$ cat config.mk
export PLATFORM = asap7
export DESIGN_NAME = adc_frontend
export DESIGN_NICKNAME = d
export VERILOG_FILES = /design/src/rtl/adc_frontend.sv
export SDC_FILE = /design/constraint.sdc
export NUM_CORES = 1
export LEC_CHECK = 0
export ABC_AREA = 0
export BUFFER_PORTS_ARGS = -buffer_cell BUFx2_ASAP7_75t_R
export CORE_ASPECT_RATIO = 1.5
export CORE_MARGIN = 0.5
export CORE_UTILIZATION = 31
export CORNER = BC
export CTS_CLUSTER_SIZE = 40
export DETAILED_ROUTE_END_ITERATION = 16
export REMOVE_ABC_BUFFERS = 1
export SETUP_SLACK_MARGIN = 40.0
export SLEW_MARGIN = 20
export SYNTH_ARGS = -nofsm -noshare
export SYNTH_HDL_FRONTEND = slang
export SYNTH_SLANG_ARGS = --single-unit
$ cat constraint.sdc
# times in ps, capacitances in fF
create_clock -name clk -period 700 [get_ports clk]
set_input_delay 105 -clock clk [delete_from_list [all_inputs] [get_ports clk]]
set_output_delay 105 -clock clk [all_outputs]
set_load 1 [all_outputs]
$ cat src/rtl/adc_frontend.sv
// ADC acquisition front end: gathers A/B/C/angle into a frame, calibrates
// per-phase offsets over 2^CAL_LOG2 frames, then hands corrected frames to the FOC top.
//
// state | meaning
// CAL   | averaging frames to measure per-phase offsets, no frames issued
// RUN   | offsets valid, corrected frames staged and issued on ready_in
module adc_frontend #(
  parameter int D_WIDTH    = 19,
  parameter int ADC_BITS   = 12,
  parameter int CAL_LOG2   = 4,
  parameter int GAIN_SHIFT = 3
) (
  input  logic               clk,
  input  logic               rstb,
  input  logic               adc_valid,
  input  logic [1:0]         adc_ch,
  input  logic [15:0]        adc_data,
  input  logic               cal_start,
  input  logic               ready_in,
  output logic               valid_out,
  output logic [D_WIDTH-1:0] angle_out,
  output logic [D_WIDTH-1:0] currA_out,
  output logic [D_WIDTH-1:0] currB_out,
  output logic [D_WIDTH-1:0] currC_out,
  output logic               cal_done,
  output logic               overrun
);

  localparam int ACC_W = ADC_BITS + CAL_LOG2;
  localparam int CNT_W = CAL_LOG2 + 1;
  localparam logic [CNT_W-1:0] CNT_LAST = CNT_W'((1 << CAL_LOG2) - 1);

  typedef enum logic {CAL, RUN} state_t;

  state_t              state_q;
  logic [ADC_BITS-1:0] raw_a_q, raw_b_q, raw_c_q;
  logic [15:0]         raw_ang_q;
  logic [3:0]          mask_q;
  logic [ACC_W-1:0]    acc_a_q, acc_b_q, acc_c_q;
  logic [CNT_W-1:0]    cnt_q;
  logic [ADC_BITS-1:0] off_a_q, off_b_q, off_c_q;
  logic [D_WIDTH-1:0]  stg_a_q, stg_b_q, stg_c_q, stg_ang_q;
  logic                pending_q;

  logic [ADC_BITS-1:0] raw_a_d, raw_b_d, raw_c_d;
  logic [15:0]         raw_ang_d;
  logic [3:0]          mask_d;
  logic [ACC_W-1:0]    acc_a_d, acc_b_d, acc_c_d;
  logic                frame_done, issue;

  function automatic logic [D_WIDTH-1:0] correct(input logic [ADC_BITS-1:0] raw,
                                                 input logic [ADC_BITS-1:0] off);
    logic [ADC_BITS:0]  diff;
    logic [D_WIDTH-1:0] ext;
    diff = {1'b0, raw} - {1'b0, off};
    ext  = {{(D_WIDTH-ADC_BITS-1){diff[ADC_BITS]}}, diff};
    return ext << GAIN_SHIFT;
  endfunction

  // Merge the current strobe so a frame can complete on the same edge.
  always_comb begin
    raw_a_d   = raw_a_q;
    raw_b_d   = raw_b_q;
    raw_c_d   = raw_c_q;
    raw_ang_d = raw_ang_q;
    mask_d    = mask_q;
    if (adc_valid) begin
      mask_d = mask_q | (4'b0001 << adc_ch);
      case (adc_ch)
        2'd0:    raw_a_d   = adc_data[ADC_BITS-1:0];
        2'd1:    raw_b_d   = adc_data[ADC_BITS-1:0];
        2'd2:    raw_c_d   = adc_data[ADC_BITS-1:0];
        default: raw_ang_d = adc_data;
      endcase
    end
    frame_done = adc_valid && (mask_d == 4'b1111);
    issue      = pending_q && ready_in;
    acc_a_d    = acc_a_q + ACC_W'(raw_a_d);
    acc_b_d    = acc_b_q + ACC_W'(raw_b_d);
    acc_c_d    = acc_c_q + ACC_W'(raw_c_d);
  end

  always_ff @(posedge clk or negedge rstb) begin
    if (!rstb) begin
      state_q   <= CAL;
      raw_a_q   <= '0; raw_b_q <= '0; raw_c_q <= '0; raw_ang_q <= '0;
      mask_q    <= '0;
      acc_a_q   <= '0; acc_b_q <= '0; acc_c_q <= '0;
      cnt_q     <= '0;
      off_a_q   <= '0; off_b_q <= '0; off_c_q <= '0;
      stg_a_q   <= '0; stg_b_q <= '0; stg_c_q <= '0; stg_ang_q <= '0;
      pending_q <= 1'b0;
      valid_out <= 1'b0;
      angle_out <= '0; currA_out <= '0; currB_out <= '0; currC_out <= '0;
      cal_done  <= 1'b0;
      overrun   <= 1'b0;
    end else if (cal_start) begin
      // Offsets survive a recalibration until the new ones are ready.
      state_q   <= CAL;
      mask_q    <= '0;
      acc_a_q   <= '0; acc_b_q <= '0; acc_c_q <= '0;
      cnt_q     <= '0;
      pending_q <= 1'b0;
      valid_out <= 1'b0;
      cal_done  <= 1'b0;
      overrun   <= 1'b0;
    end else begin
      valid_out <= issue;
      if (issue) begin
        currA_out <= stg_a_q;
        currB_out <= stg_b_q;
        currC_out <= stg_c_q;
        angle_out <= stg_ang_q;
      end
      if (adc_valid) begin
        raw_a_q   <= raw_a_d;
        raw_b_q   <= raw_b_d;
        raw_c_q   <= raw_c_d;
        raw_ang_q <= raw_ang_d;
        mask_q    <= frame_done ? 4'b0000 : mask_d;
      end
      case (state_q)
        CAL: begin
          if (frame_done) begin
            acc_a_q <= acc_a_d;
            acc_b_q <= acc_b_d;
            acc_c_q <= acc_c_d;
            cnt_q   <= cnt_q + 1'b1;
            if (cnt_q == CNT_LAST) begin
              off_a_q  <= acc_a_d[ACC_W-1:CAL_LOG2];
              off_b_q  <= acc_b_d[ACC_W-1:CAL_LOG2];
              off_c_q  <= acc_c_d[ACC_W-1:CAL_LOG2];
              cal_done <= 1'b1;
              state_q  <= RUN;
            end
          end
        end
        default: begin
          if (frame_done) begin
            stg_a_q   <= correct(raw_a_d, off_a_q);
            stg_b_q   <= correct(raw_b_d, off_b_q);
            stg_c_q   <= correct(raw_c_d, off_c_q);
            stg_ang_q <= D_WIDTH'(raw_ang_d);
            pending_q <= 1'b1;
            if (pending_q && !issue) overrun <= 1'b1;
          end else if (issue) begin
            pending_q <= 1'b0;
          end
        end
      endcase
    end
  end

endmodule

# Yosys cells after proc, flatten, opt, wreduce, memory -nomap -nowiden
# Index checks and enable logic that the tools add are counted.
[word_totals]
wordCells = 102
output_inout_bits = 79
register_bits = 260
[op_classes]
n_eq_ne = 5
shifts = 1
muxes = 41
bitwise = 3
reduce_logical = 20
addsub = 7
[op_table]
columns = ["cell", "count"]
rows = [
  ["two-way mux 16 bit", 11],
  ["two-way mux 12 bit", 6],
  ["adder 16 x 12 -> 16 bit", 3],
  ["subtractor 12 x 12 -> 13 bit", 3],
  ["two-way mux 1 bit", 17],
  ["two-way mux 4 bit", 4],
  ["two-way mux 5 bit", 3],
  ["nonzero test 2 bit", 5],
  ["AND reduction 3 bit", 3],
  ["AND reduction 2 bit", 4],
  ["adder 5 x 1 -> 5 bit (second input constant)", 1],
  ["== test 5 x 4 -> 1 bit (second input constant)", 1],
  ["== test 4 bit (second input constant)", 1],
  ["OR 4 bit", 1],
  ["AND reduction 4 bit", 1],
  ["<< shifter 1 x 2 -> 4 bit (first input constant)", 1],
  ["logical AND 1 bit", 3],
  ["nonzero test 3 bit", 1],
  ["OR reduction 3 bit", 1],
  ["== test 2 x 1 -> 1 bit (second input constant)", 1],
  ["== test 2 bit (second input constant)", 1],
  ["zero test 2 bit", 1],
  ["inequality test 2 bit (second input constant)", 1],
  ["NOT 1 bit", 2],
  ["zero test 1 bit", 1],
]

# Logic depth before layout (Yosys ltp)
# Gate-level depths: netlist (run 1).
[logic_depth]
depth_word = 8
depth_mapped = 17
ltp_nobuf = 14

# Least setup slack after synthesis (run 1)
# No wires, ideal clock.
[synth_path]
path_kind = "input -> register"
startpoint = "input adc_ch[1]"
endpoint = "register stg_b_q[14]"
slack_ps = 257.6
stages = 17
setup_time_ps = 15.1
n_path_buf = 3
arrival_ps = 427.3
required_ps = 684.9
cell_sequence = "BUFx6f > INVx2 > BUFx6f > BUFx2 > AO21x1 > OAI21x1 > NOR2x1 > FAx1 > INVx1 > FAx1 > OA31x2 > OA33x2 > AND4x1 > OA31x2 > OA211x2 > XNOR2x2 > AOI21x1"
[synth_between]
elab_chain_len = 6
[synth_rtl]
columns = ["item", "line", "rtl"]
rows = [
  ["start: declaration", "16", "input logic [1:0] adc_ch,"],
  ["branches (longest 6 deep; another with subtractor 12 x 12 -> 13 bit)", "--", ""],
  ["end signal: assignment", "141", "stg_b_q <= correct(raw_b_d, off_b_q);"],
  ["end: declaration", "42", "logic [D_WIDTH-1:0] stg_a_q, stg_b_q, stg_c_q, stg_ang_q;"],
]
# Several ways; the timed one is not identified.
# A chain may end at the register's enable or synchronous reset.

# Final worst setup path (run 1)
# Same ends and word-level chain as after synthesis.

==> impl_metrics.json, run 1 <==
{
  "area_growth_pct": 9.125,
  "cts_buffers": 15,
  "grt_overflow_total": 0,
  "fin_skew_ps": 8.783,
  "pwr-share-seq_pct": 35.4,
  "totalWireLength_microns": 5774,
  "wl_m2_microns": 2010,
  "worstPathMaxFanout": 43,
  "async_reset_ff_share_pct": 100.0,
  "power_density_nw_per_um2": 4976,
  "worstPathArrival_ps": 573,
  "place.gp.congestion": 0.5677,
  "ys.flop_type": "DFFASRHQNx1",
  "insertion_delay_ps": 69,
  "drive_above_1_share_pct": 33.29,
  "ys_types": 48,
  "die_h_microns": 36.06,
  "drc": 0,
  "syn_area_per_cell_sq_um": 0.1403,
  "dp_hpwl_microns": 3975,
  "coreArea_sq_um": 812.5,
  "switching_share_pct": 34.77,
  "max_cap_violations": 0,
  "grt_use_total_pct": 7.818,
  "cts_hold_buf": 0,
  "layout_common_cells": "DFFASRHQNx1 (260), TIEHIx1 (260), OA21x2 (186), INVx1 (159), NAND2x1 (156)",
  "criticalPathCategory": "input port to flop",
  "clk_path_buf_depth": 3,
  "dp_slack_ps": 134.3,
  "power.switching_uw": 479.7,
  "firstDrtPassIters": 4,
  "wl_m4_microns": 406,
  "ios": 102,
  "regArea_sq_um": 98.56,
  "cts_sinks": 260,
  "nFillCells": 3740,
  "grt_pass1_wl_microns": 8854,
  "rows": 129,
  "cts_setup_buffers": 0,
  "ctsResizeCount": 0,
  "power.internal_uw": 899.8,
  "synth-seq-cells": 260,
  "pwr-share-clk_pct": 30.7,
  "setup_ws_ps": 174.9,
  "status": "complete, no violations",
  "synth_warnings": 1,
  "fin_setup_tns_ps": 0,
  "p_leak_nw": 158.7,
  "ant_nets": 0,
  "num_vias": 17750,
  "drv_slew": 0,
  "syn_inst": 1811,
  "grt_pass1_vias": 16340,
  "wl_per_cell_microns": 2.471,
  "cts_tree": "built",
  "slew-limit-headroom_pct": 35.41,
  "grt_max_degree": 99,
  "floorplan.initialDensity_pct": 31.27,
  "fmax_mhz": 1904,
  "synthesis.area_sq_um": 254.1,
  "root_buffer": "BUFx8",
  "port_buffers": 89,
  "min_path_type": "flop to flop",
  "viasPerCell": 7.593,
  "m3_length_microns": 3197,
  "hold_viol_final": 0,
  "setup_viol": 0,
  "end_kind": "flop",
  "crit_required_ps": 748,
  "tightest_slew_ps": 206.7,
  "nets": 2100,
  "finalCritPeriodShare_pct": 75.01,
  "pwr-share-comb_pct": 33.9,
  "peakVddDrop_v": 0.002402,
  "die_area_sq_um": 879.0,
  "cp-start-kind": "input port",
  "rsz0062_at_grt": "no",
  "htree_levels": 1,
  "multi_input_area_sq_um": 137.8,
  "drt_iter0_drc": 372,
  "min_period_ps": 525.1,
  "synth-seq-area-share_pct": 38.79,
  "path_clk_slew_ps": 17,
  "dieWidth_microns": 24.37,
  "antenna_cells": 0
}
[metal layers]
layer,vias up,global-route usage (%),share of wire (%)
M1,6417,-,-
M2,10390,16.68,35
M3,833,18.13,55
M4,107,0.9943,7.0
M5,0,1.748,2.8
M6,0,0,0
M7,-,0,0
[critical path, stage by stage]
cell and delay, ps:
BUFx2 45, INVx2 89, NAND2x1 24, OAI21x1 27, NOR2x1 16, FAx1 30
INVx1 15, FAx1 30, OA31x2 31, OA33x2 22, AND4x1 25, OA31x2 22
OA211x2 20, XNOR2x2 25, AOI21x1 8
[stage by stage]
stage	util [%]	cells	power (mW)	hold WS, ps	instance area (sq um)
final	34.12	2337	1.380	39.69	277.2
after global routing	34.12	2337	1.424	40.64	277.2
after CTS	34.08	2336	1.388	39.64	276.9
after detailed placement	33.35	2310	0.9643	39.48	271.0
after global placement	33.35	2310	0.9618	39.11	271.0
after floorplan	-	1948	0.8850	37.83	255.3
[power groups by stage]
stage	logic (mW)	registers (mW)	clock network (mW)
after floorplan	0.389	0.496	0
final	0.468	0.488	0.424
after global routing	0.487	0.490	0.448
after detailed placement	0.465	0.499	0
after global placement	0.463	0.499	0
after CTS	0.467	0.489	0.432
[flip-flops by register name (all words and copies together), names as in the netlist, 5 cells and up]
| name | cells |
|---|---|
| acc_a_q | 16 |
| stg_ang_q | 16 |
| angle_out | 16 |
| off_a_q | 12 |
| raw_a_q | 12 |
| stg_b_q | 13 |
| cnt_q | 5 |
| currA_out | 13 |
| raw_b_q | 12 |
| raw_ang_q | 16 |
| raw_c_q | 12 |
| currB_out | 13 |
| acc_b_q | 16 |
| off_c_q | 12 |
| stg_a_q | 13 |
| currC_out | 13 |
| stg_c_q | 13 |
| acc_c_q | 16 |
| off_b_q | 12 |
[logic make-up after synthesis]
| kind of cell | share of synthesized area (%) |
|---|---|
| buffers and inverters | 6.978 |
| flip-flops | 38.79 |
| XOR/XNOR | 7.581 |
| adder cells (fa/ha/maj) | 2.577 |
| AND/OR/NAND/NOR | 19.22 |
| AO/OA/AOI/OAI | 24.81 |
| other | 0.03443 |
[layout make-up]
| class | instances | share of cell area (%) |
|---|---|---|
| multi-input combinational | 1254 | 49.71 |
| sequential | 260 | 35.55 |
| tie | 272 | 4.291 |
| timing repair buffer | 105 | 3.008 |
| tap | 258 | 2.714 |
| inverter | 162 | 2.577 |
| clock buffer | 18 | 1.767 |
| clock inverter | 8 | 0.3839 |
[cell usage after synthesis (all sizes together), types with 8 or more instances]
cell       count  area share [%]
AND2          78             2.7
AND3          65             2.2
AND4          28             1.1
AO21         126             4.3
AO22          14            0.72
AO31           9            0.83
AO33           8            0.46
AOI21         60             2.8
BUF          133             4.2
DFFASRHQN    260              39
INV          162             2.8
MAJ           39             2.0
NAND2        158             5.5
NAND3          8            0.51
NOR2          75             2.6
OA21         186             7.5
OA211         66             3.0
OA31          21             1.8
OAI21         25             1.1
OAI22         10            0.57
OR2           21            0.72
OR3           74             2.6
OR4           17            0.68
XNOR2         96             6.1
XOR2          24             1.5
[path summary, 6_finish.rpt]
kind                       slack (ps)             to  depth (start not counted)       start
min in group asynchronous          45  currC_out[13]                          1        rstb
min reg2reg                        40     raw_c_q[1]                          1  raw_c_q[1]
min                                40     raw_c_q[1]                          1  raw_c_q[1]
max                               175    stg_b_q[14]                         15   adc_ch[1]
max reg2reg                       348    stg_b_q[14]                         13  raw_b_q[0]
max in group asynchronous         519     raw_c_q[0]                          3        rstb
Note: power is estimated with default switching activity, not from simulation.
==> run 2, diff against run 1 <==
--- a/config.mk
+++ b/config.mk
@@ -5,7 +5,7 @@
 export SDC_FILE = /design/constraint.sdc
 export NUM_CORES = 1
 export LEC_CHECK = 0
-export ABC_AREA = 0
+export ABC_AREA = 1
 export BUFFER_PORTS_ARGS = -buffer_cell BUFx2_ASAP7_75t_R
 export CORE_ASPECT_RATIO = 1.5
 export CORE_MARGIN = 0.5
==> constraint.sdc (replaced) <==
# times in ps, capacitances in fF
create_clock -name clk -period 440 [get_ports clk]
set_input_delay 66 -clock clk [delete_from_list [all_inputs] [get_ports clk]]
set_output_delay 66 -clock clk [all_outputs]
set_load 1 [all_outputs]
==> run 2 against run 1 <==
Effect of this change:
- wire length increased by 13%
- utilization is 0.35 points higher
- sequential power rose by 64%
- synthesized area rose by 7.2%
- cell count up 18%
- sequential cell count unchanged
- synthesized cell count is 19% higher
- global-route usage is 0.51 points higher
- first-iteration DRC count decreased by 3.2%
- count of clock-buffer cells in the layout shrank 2
- worst setup slack got worse by 51 ps
- design area rose by 8.6%
- largest power group is now combinational cells
- highest routed layer unchanged
==> impl_metrics.json, run 2 <==
{
  "ys.flop_type": "DFFASRHQNx1",
  "power.internal_mw": 1.388,
  "post-route-util_pct": 34.47,
  "reg2reg_from": "raw_b_q[0]",
  "yosys-top-cells-count": "NOR2x1 (360), INVx1 (340), DFFASRHQNx1 (260)",
  "ios": 102,
  "totalWireLength_microns": 6548,
  "place_area_sq_um": 295.1,
  "yosysMostFrequentCell": "NOR2x1",
  "drv_slew": 0,
  "yosys.area.top_type": "DFFASRHQNx1",
  "setup_ws_ps": 124.4,
  "dp_slack_ps": 60.85,
  "cts_sinks": 260,
  "insertion_delay_ps": 66,
  "crit_family": "simple AND/OR/NAND/NOR gates",
  "rr_worst_depth": 13,
  "rsz0062_at_grt": "no",
  "r2r-end": "stg_b_q[14]",
  "cp_num_buf_inv": 3,
  "peakVddDrop_v": 0.003228,
  "finalCritPeriodShare_pct": 71.74,
  "cts_buffers": 14,
  "synth_area_leaders": "DFFASRHQNx1 (36%), NOR2x1 (12%), OAI21x1 (8.1%)",
  "nets": 2512,
  "antenna_cells": 0,
  "hold_viol_final": 0,
  "worstPathArrival_ps": 364,
  "cts_tree": "built",
  "wl_per_cell_microns": 2.374,
  "floorplan.initialDensity_pct": 31.18,
  "wl_m4_microns": 405,
  "cts_hold_buf": 0,
  "viasPerCell": 6.872,
  "synth_warnings": 1,
  "power.switching_uw": 946.4,
  "cts_setup_buffers": 0,
  "drt_iter0_drc": 360,
  "htree_levels": 1,
  "firstDrtPassIters": 4,
  "end_kind": "flop",
  "final_common_cell": "NOR2x1",
  "root_buffer": "BUFx8",
  "grt_max_degree": 69,
  "grt_pass1_vias": 16990,
  "synth-seq-cells": 260,
  "ctsResizeCount": 0,
  "clk_path_buf_depth": 3,
  "r2r_slack_ps": 157,
  "coreArea_sq_um": 873.3,
  "grt_use_total_pct": 8.330,
  "status": "complete, no violations",
  "synth-seq-area-share_pct": 36.20,
  "die_h_microns": 37.30,
  "regArea_sq_um": 98.56,
  "area_growth_pct": 10.55,
  "ys_types": 38,
  "tightest_slew_ps": 205.5,
  "synthesis.area_sq_um": 272.3,
  "syn_inst": 2164,
  "worstPathMaxFanout": 18,
  "place.gp.congestion": 0.6028,
  "design_area_sq_um": 301.0,
  "multi_input_area_sq_um": 150.3,
  "p_leak_nw": 153.3,
  "path_cells": "BUFx2 > NAND2x2 > BUFx6f > NOR3x1 > AO21x1 > FAx1 > NAND3x1 > AOI21x1 > INVx1 > NOR3x1 > NOR2x1 > NOR2x1 > OAI21x1 > NAND2x1",
  "dp_hpwl_microns": 5139,
  "m3_length_microns": 3728,
  "fin_skew_ps": 8.039,
  "power_density_nw_per_um2": 7757,
  "grt_pass1_wl_microns": 9843,
  "switching_share_pct": 40.53,
  "min_path_type": "input port to asynchronous set/reset pin",
  "die_area_sq_um": 939.7,
  "pwr-share-seq_pct": 34.2,
  "pwr-share-clk_pct": 27.6,
  "setup_viol": 0,
  "slew-limit-headroom_pct": 35.77,
  "crit_required_ps": 488,
  "nFillCells": 4240,
  "pwr-share-comb_pct": 38.2,
  "wl_m2_microns": 2280,
  "grt_overflow_total": 0,
  "synth.top_cell.area_share_pct": 36.20,
  "fmax_mhz": 3168,
  "rows": 134,
  "cp-start-kind": "input port",
  "total_power_mw": 2.335,
  "max_cap_violations": 0,
  "critPathSlowestCell": "FAx1",
  "num_vias": 18950,
  "whs_ps": 5.092,
  "criticalPathCategory": "input port to flop",
  "layout_common_cells": "NOR2x1 (360), INVx1 (339), DFFASRHQNx1 (260), TIEHIx1 (260), NAND2x1 (246)",
  "min_period_ps": 315.6,
  "dieWidth_microns": 25.20,
  "syn_area_per_cell_sq_um": 0.1258,
  "path_clk_slew_ps": 16,
  "async_reset_ff_share_pct": 100.0,
  "drc": 0,
  "drive_above_1_share_pct": 12.45,
  "ant_nets": 0,
  "port_buffers": 89,
  "critPathMaxStageDelay_ps": 47
}
==> run 2: cell types whose count changed after synthesis, sizes merged, moves of 64 or more <==
cell / before / now
AO21: 126 / 232
AOI21: 60 / 139
INV: 162 / 344
NAND2: 158 / 258
NOR2: 75 / 373
OA21: 186 / 30
OA211: 66 / 2
OAI21: 25 / 189
OR3: 74 / 1
XNOR2: 96 / 12
==> run 2: stage by stage <==
stage / std cells / TNS [ps]
2_1_floorplan: 2330 / -4537
3_3_place_gp: 2734 / 0
3_5_place_dp: 2734 / 0
4_1_cts: 2758 / 0
5_1_grt: 2758 / 0
6_report: 2758 / 0
==> run 2: metal layers <==
layer  share of wire [%]  up-vias  global-route usage (%)
M5                   2.0        0                   1.351
M1                     -     7174                       -
M2                    35    10880                   17.75
M3                    57      808                   20.05
M6                     0        0                       0
M7                     0        -                       0
M4                   6.2       96                  0.6462
==> run 2: cell families (layout without fill, tap and decap cells) <==
logic type               count (synthesis)  in the layout  share of synthesized area (%)
AND/OR/NAND/NOR                        774            774                          27.53
AO/OA/AOI/OAI                          621            621                          24.09
buffers and inverters                  448            504                          8.563
flip-flops                             260            260                          36.20
XOR/XNOR                                51             51                          3.010
adder cells (fa/ha/maj)                  8              8                         0.5730
other                                    2            272                        0.03213
==> run 2: cell type report <==
| class | count | share of cell area, % |
|---|---|---|
| tie cells | 272 | 3.953 |
| repair buffers | 136 | 3.768 |
| well taps | 268 | 2.596 |
| flip-flops and latches | 260 | 32.74 |
| clock buffers | 16 | 1.477 |
| clock inverters | 8 | 0.4941 |
| inverters | 344 | 5.028 |
| multi-input cells | 1454 | 49.94 |
==> run 2: worst max path at each step <==
stage	startpoint	cells past startpoint	to	slack (ps)
after CTS	adc_ch[0]	15	stg_b_q[14]	130
after detailed placement	adc_ch[0]	15	stg_b_q[14]	61
after global placement	adc_ch[0]	15	stg_b_q[14]	61
final	adc_ch[1]	14	acc_c_q[12]	124
after floorplan	adc_ch[0]	8	stg_c_q[5]	-167
after global routing	adc_ch[0]	15	stg_b_q[14]	115
==> run 2: power groups by stage <==
stage | sequential, mW | clock [mW] | combinational [mW]
4_1_cts | 0.799 | 0.654 | 0.895
3_3_place_gp | 0.816 | 0 | 0.892
3_5_place_dp | 0.815 | 0 | 0.893
5_1_grt | 0.802 | 0.675 | 0.936
2_1_floorplan | 0.809 | 0 | 0.742
6_report | 0.798 | 0.644 | 0.893
==> run 3, diff against run 2 <==
--- a/config.mk
+++ b/config.mk
@@ -5,7 +5,7 @@
 export SDC_FILE = /design/constraint.sdc
 export NUM_CORES = 1
 export LEC_CHECK = 0
-export ABC_AREA = 1
+export ABC_AREA = 0
 export BUFFER_PORTS_ARGS = -buffer_cell BUFx2_ASAP7_75t_R
 export CORE_ASPECT_RATIO = 1.5
 export CORE_MARGIN = 0.5
==> constraint.sdc (replaced) <==
# times in ps, capacitances in fF
create_clock -name clk -period 306 [get_ports clk]
set_input_delay 45.9 -clock clk [delete_from_list [all_inputs] [get_ports clk]]
set_output_delay 45.9 -clock clk [all_outputs]
set_load 1 [all_outputs]
==> run 3 against run 2 <==
Effect of this change:
- the run now ends with negative setup slack unresolved
- count of clock-buffer cells in the layout grew 3
- design area grew 2.0%
- sequential share of layout area shrank 0.65 points
- first-iteration DRC count grew 35%
- register-to-register slack lost 170 ps
- clock skew shrank 1.1 ps
- cell count shrank 4.0%
- sequential cell count is the same
- critical path depth shrank 1
- global-route usage grew 0.16 points
- wire length shrank 4.2%
- clock power grew 57%
- critical path type is now flop to flop
==> impl_metrics.json, run 3 (same netlist as run 1, synthesis figures left out) <==
{
  "status": "finished with violations",
  "violations": "negative setup slack",
  "hold_viol_final": 0,
  "setup_viol": 17,
  "wl_m2_microns": 2186,
  "wl_m4_microns": 403,
  "port_buffers": 89,
  "dp_slack_ps": -55.19,
  "fin_skew_ps": 6.901,
  "whs_ps": 4.988,
  "min_delay_path_depth": 3,
  "dp_hpwl_microns": 4622,
  "rr_worst_depth": 13,
  "drt_iter0_drc": 487,
  "power_density_nw_per_um2": 11250,
  "cts_sinks": 260,
  "grt_use_total_pct": 8.489,
  "ant_nets": 0,
  "criticalPathCategory": "flop to flop",
  "finalCritPeriodShare_pct": 104.7,
  "clk_path_buf_depth": 3,
  "crit_required_ps": 356,
  "r2r-end": "stg_b_q[14]",
  "layout_common_cells": "BUFx3 (269), DFFASRHQNx1 (260), TIEHIx1 (260), OA21x2 (186), INVx1 (158)",
  "dp.cells": 2573,
  "power.switching_mw": 1.163,
  "power.internal_mw": 2.292,
  "pwr-share-seq_pct": 32.3,
  "critPathMaxStageDelay_ps": 47,
  "m3_length_microns": 3513,
  "end_kind": "flop",
  "peakVddDrop_v": 0.005231,
  "nets": 2411,
  "htree_levels": 1,
  "path_clk_slew_ps": 17,
  "firstDrtPassIters": 4,
  "rows": 129,
  "area_growth_pct": 20.87,
  "grt_max_degree": 62,
  "viasPerCell": 7.213,
  "rsz0062_at_grt": "yes",
  "antenna_cells": 0,
  "drv_slew": 0,
  "totalWireLength_microns": 6274,
  "pwr-share-clk_pct": 29.1,
  "root_buffer": "BUFx8",
  "grt_pass1_wl_microns": 9537,
  "place.gp.congestion": 0.5858,
  "die_area_sq_um": 879.0,
  "path_cells": "AO21x1 > OAI21x1 > NOR2x1 > FAx1 > INVx1 > FAx1 > OA31x2 > OA33x2 > AND4x1 > OA31x2 > OA211x2 > XNOR2x2 > AOI21x1",
  "worstPathMaxFanout": 3,
  "max_cap_violations": 0,
  "setup_ws_ps": -14.45,
  "cts_tree": "built",
  "worstPathArrival_ps": 370,
  "fmax_mhz": 3121,
  "cts_buffers": 15,
  "drive_above_1_share_pct": 42.38,
  "pwr-share-comb_pct": 38.6,
  "fin_cells": 2648,
  "reg2reg_from": "raw_b_q[0]",
  "insertion_delay_ps": 69,
  "drc": 0,
  "min_path_type": "input port to flop",
  "tightest_slew_ps": 142.5,
  "coreArea_sq_um": 812.5,
  "grt_overflow_total": 0,
  "die_h_microns": 36.06,
  "worstHoldStart": "adc_data[12]",
  "min_period_ps": 320.5,
  "grt_pass1_vias": 17610,
  "p_leak_nw": 192.0,
  "dieWidth_microns": 24.37,
  "num_vias": 19100,
  "slew-limit-headroom_pct": 55.46,
  "cp-start-kind": "flop",
  "min_to": "raw_ang_q[12]",
  "switching_share_pct": 33.66,
  "critPathSlowestCell": "DFFASRHQNx1",
  "r2r_slack_ps": -14,
  "floorplan.initialDensity_pct": 31.27,
  "wl_per_cell_microns": 2.369,
  "final_common_cell": "BUFx3",
  "ios": 102
}
## run 3: cell types whose count changed in the layout (fill, tap and decap cells not counted), sizes merged, moves of 100 or more
cell	previous run	this run
AO21	232	126
BUF	152	435
INV	349	167
NAND2	258	158
NOR2	373	75
OA21	30	186
OAI21	189	25
## run 3: cell type report
class	count	area [sq um]
clock inverter	7	1.283
tie	272	11.90
tap	258	7.523
inverter	162	7.159
clock buffer	19	5.190
fill	3865	505.4
timing repair buffer	416	37.22
sequential	260	98.56
multi-input combinational	1254	138.2
## run 3: repair_timing
item	CTS	global route
pin swaps	62	60
setup buffers	14	18
resized for setup	11	14
endpoints found under the hold margin	55	0
setup endpoints to repair	60	84
hold buffers	17	0
## run 3: routing by layer
layer  up-vias  global-route usage [%]  part of all wire (%)
M5           0                   1.838                   2.7
M3         914                   19.83                    56
M6           0                       0                     0
M4         121                  0.8390                   6.4
M7           -                       0                     0
M2       11030                   18.20                    35
M1        7040                       -                     -
## run 3: worst max-delay path by stage
stage               start            to  slack [ps]  cells after the start
2_1_floorplan   cal_start  angle_out[0]        -185                      3
3_3_place_gp    adc_valid   off_c_q[10]         -53                     15
3_5_place_dp    adc_valid   off_c_q[10]         -55                     15
4_1_cts        raw_b_q[0]   stg_b_q[14]         -15                     13
5_1_grt        raw_b_q[0]   stg_b_q[14]         -26                     13
6_report       raw_b_q[0]   stg_b_q[14]         -14                     13
## run 3: critical path: cells and delay by family, from the launching register on
family	cells	cell delay, ps
adders and majority gates	2	51
and+or+nand+nor	2	37
DFF	1	47
buffers and inverters	1	15
xor gates and xnor gates	1	25
AOI/OAI and AO/OA	7	126
## run 3: power by group through the flow
stage / Combinational [mW] / Clock (mW) / Sequential [mW]
detailed placement: 1.30 / 0 / 1.14
floorplan: 0.889 / 0 / 1.14
finish: 1.33 / 1.01 / 1.12
global placement: 1.29 / 0 / 1.14
global route: 1.38 / 1.06 / 1.12
CTS: 1.31 / 1.03 / 1.12
## run 3: per-stage QoR
| step | cell area (sq um) | utilization [%] | TNS, ps | power [mW] |
|---|---|---|---|---|
| after floorplan | 255.3 | - | -21882 | 2.024 |
| after global placement | 295.7 | 36.39 | -2887 | 2.429 |
| after detailed placement | 295.7 | 36.39 | -2903 | 2.437 |
| after CTS | 305.0 | 37.54 | -78.25 | 3.454 |
| after global routing | 307.1 | 37.79 | -287.0 | 3.561 |
| final | 307.1 | 37.79 | -114.4 | 3.455 |
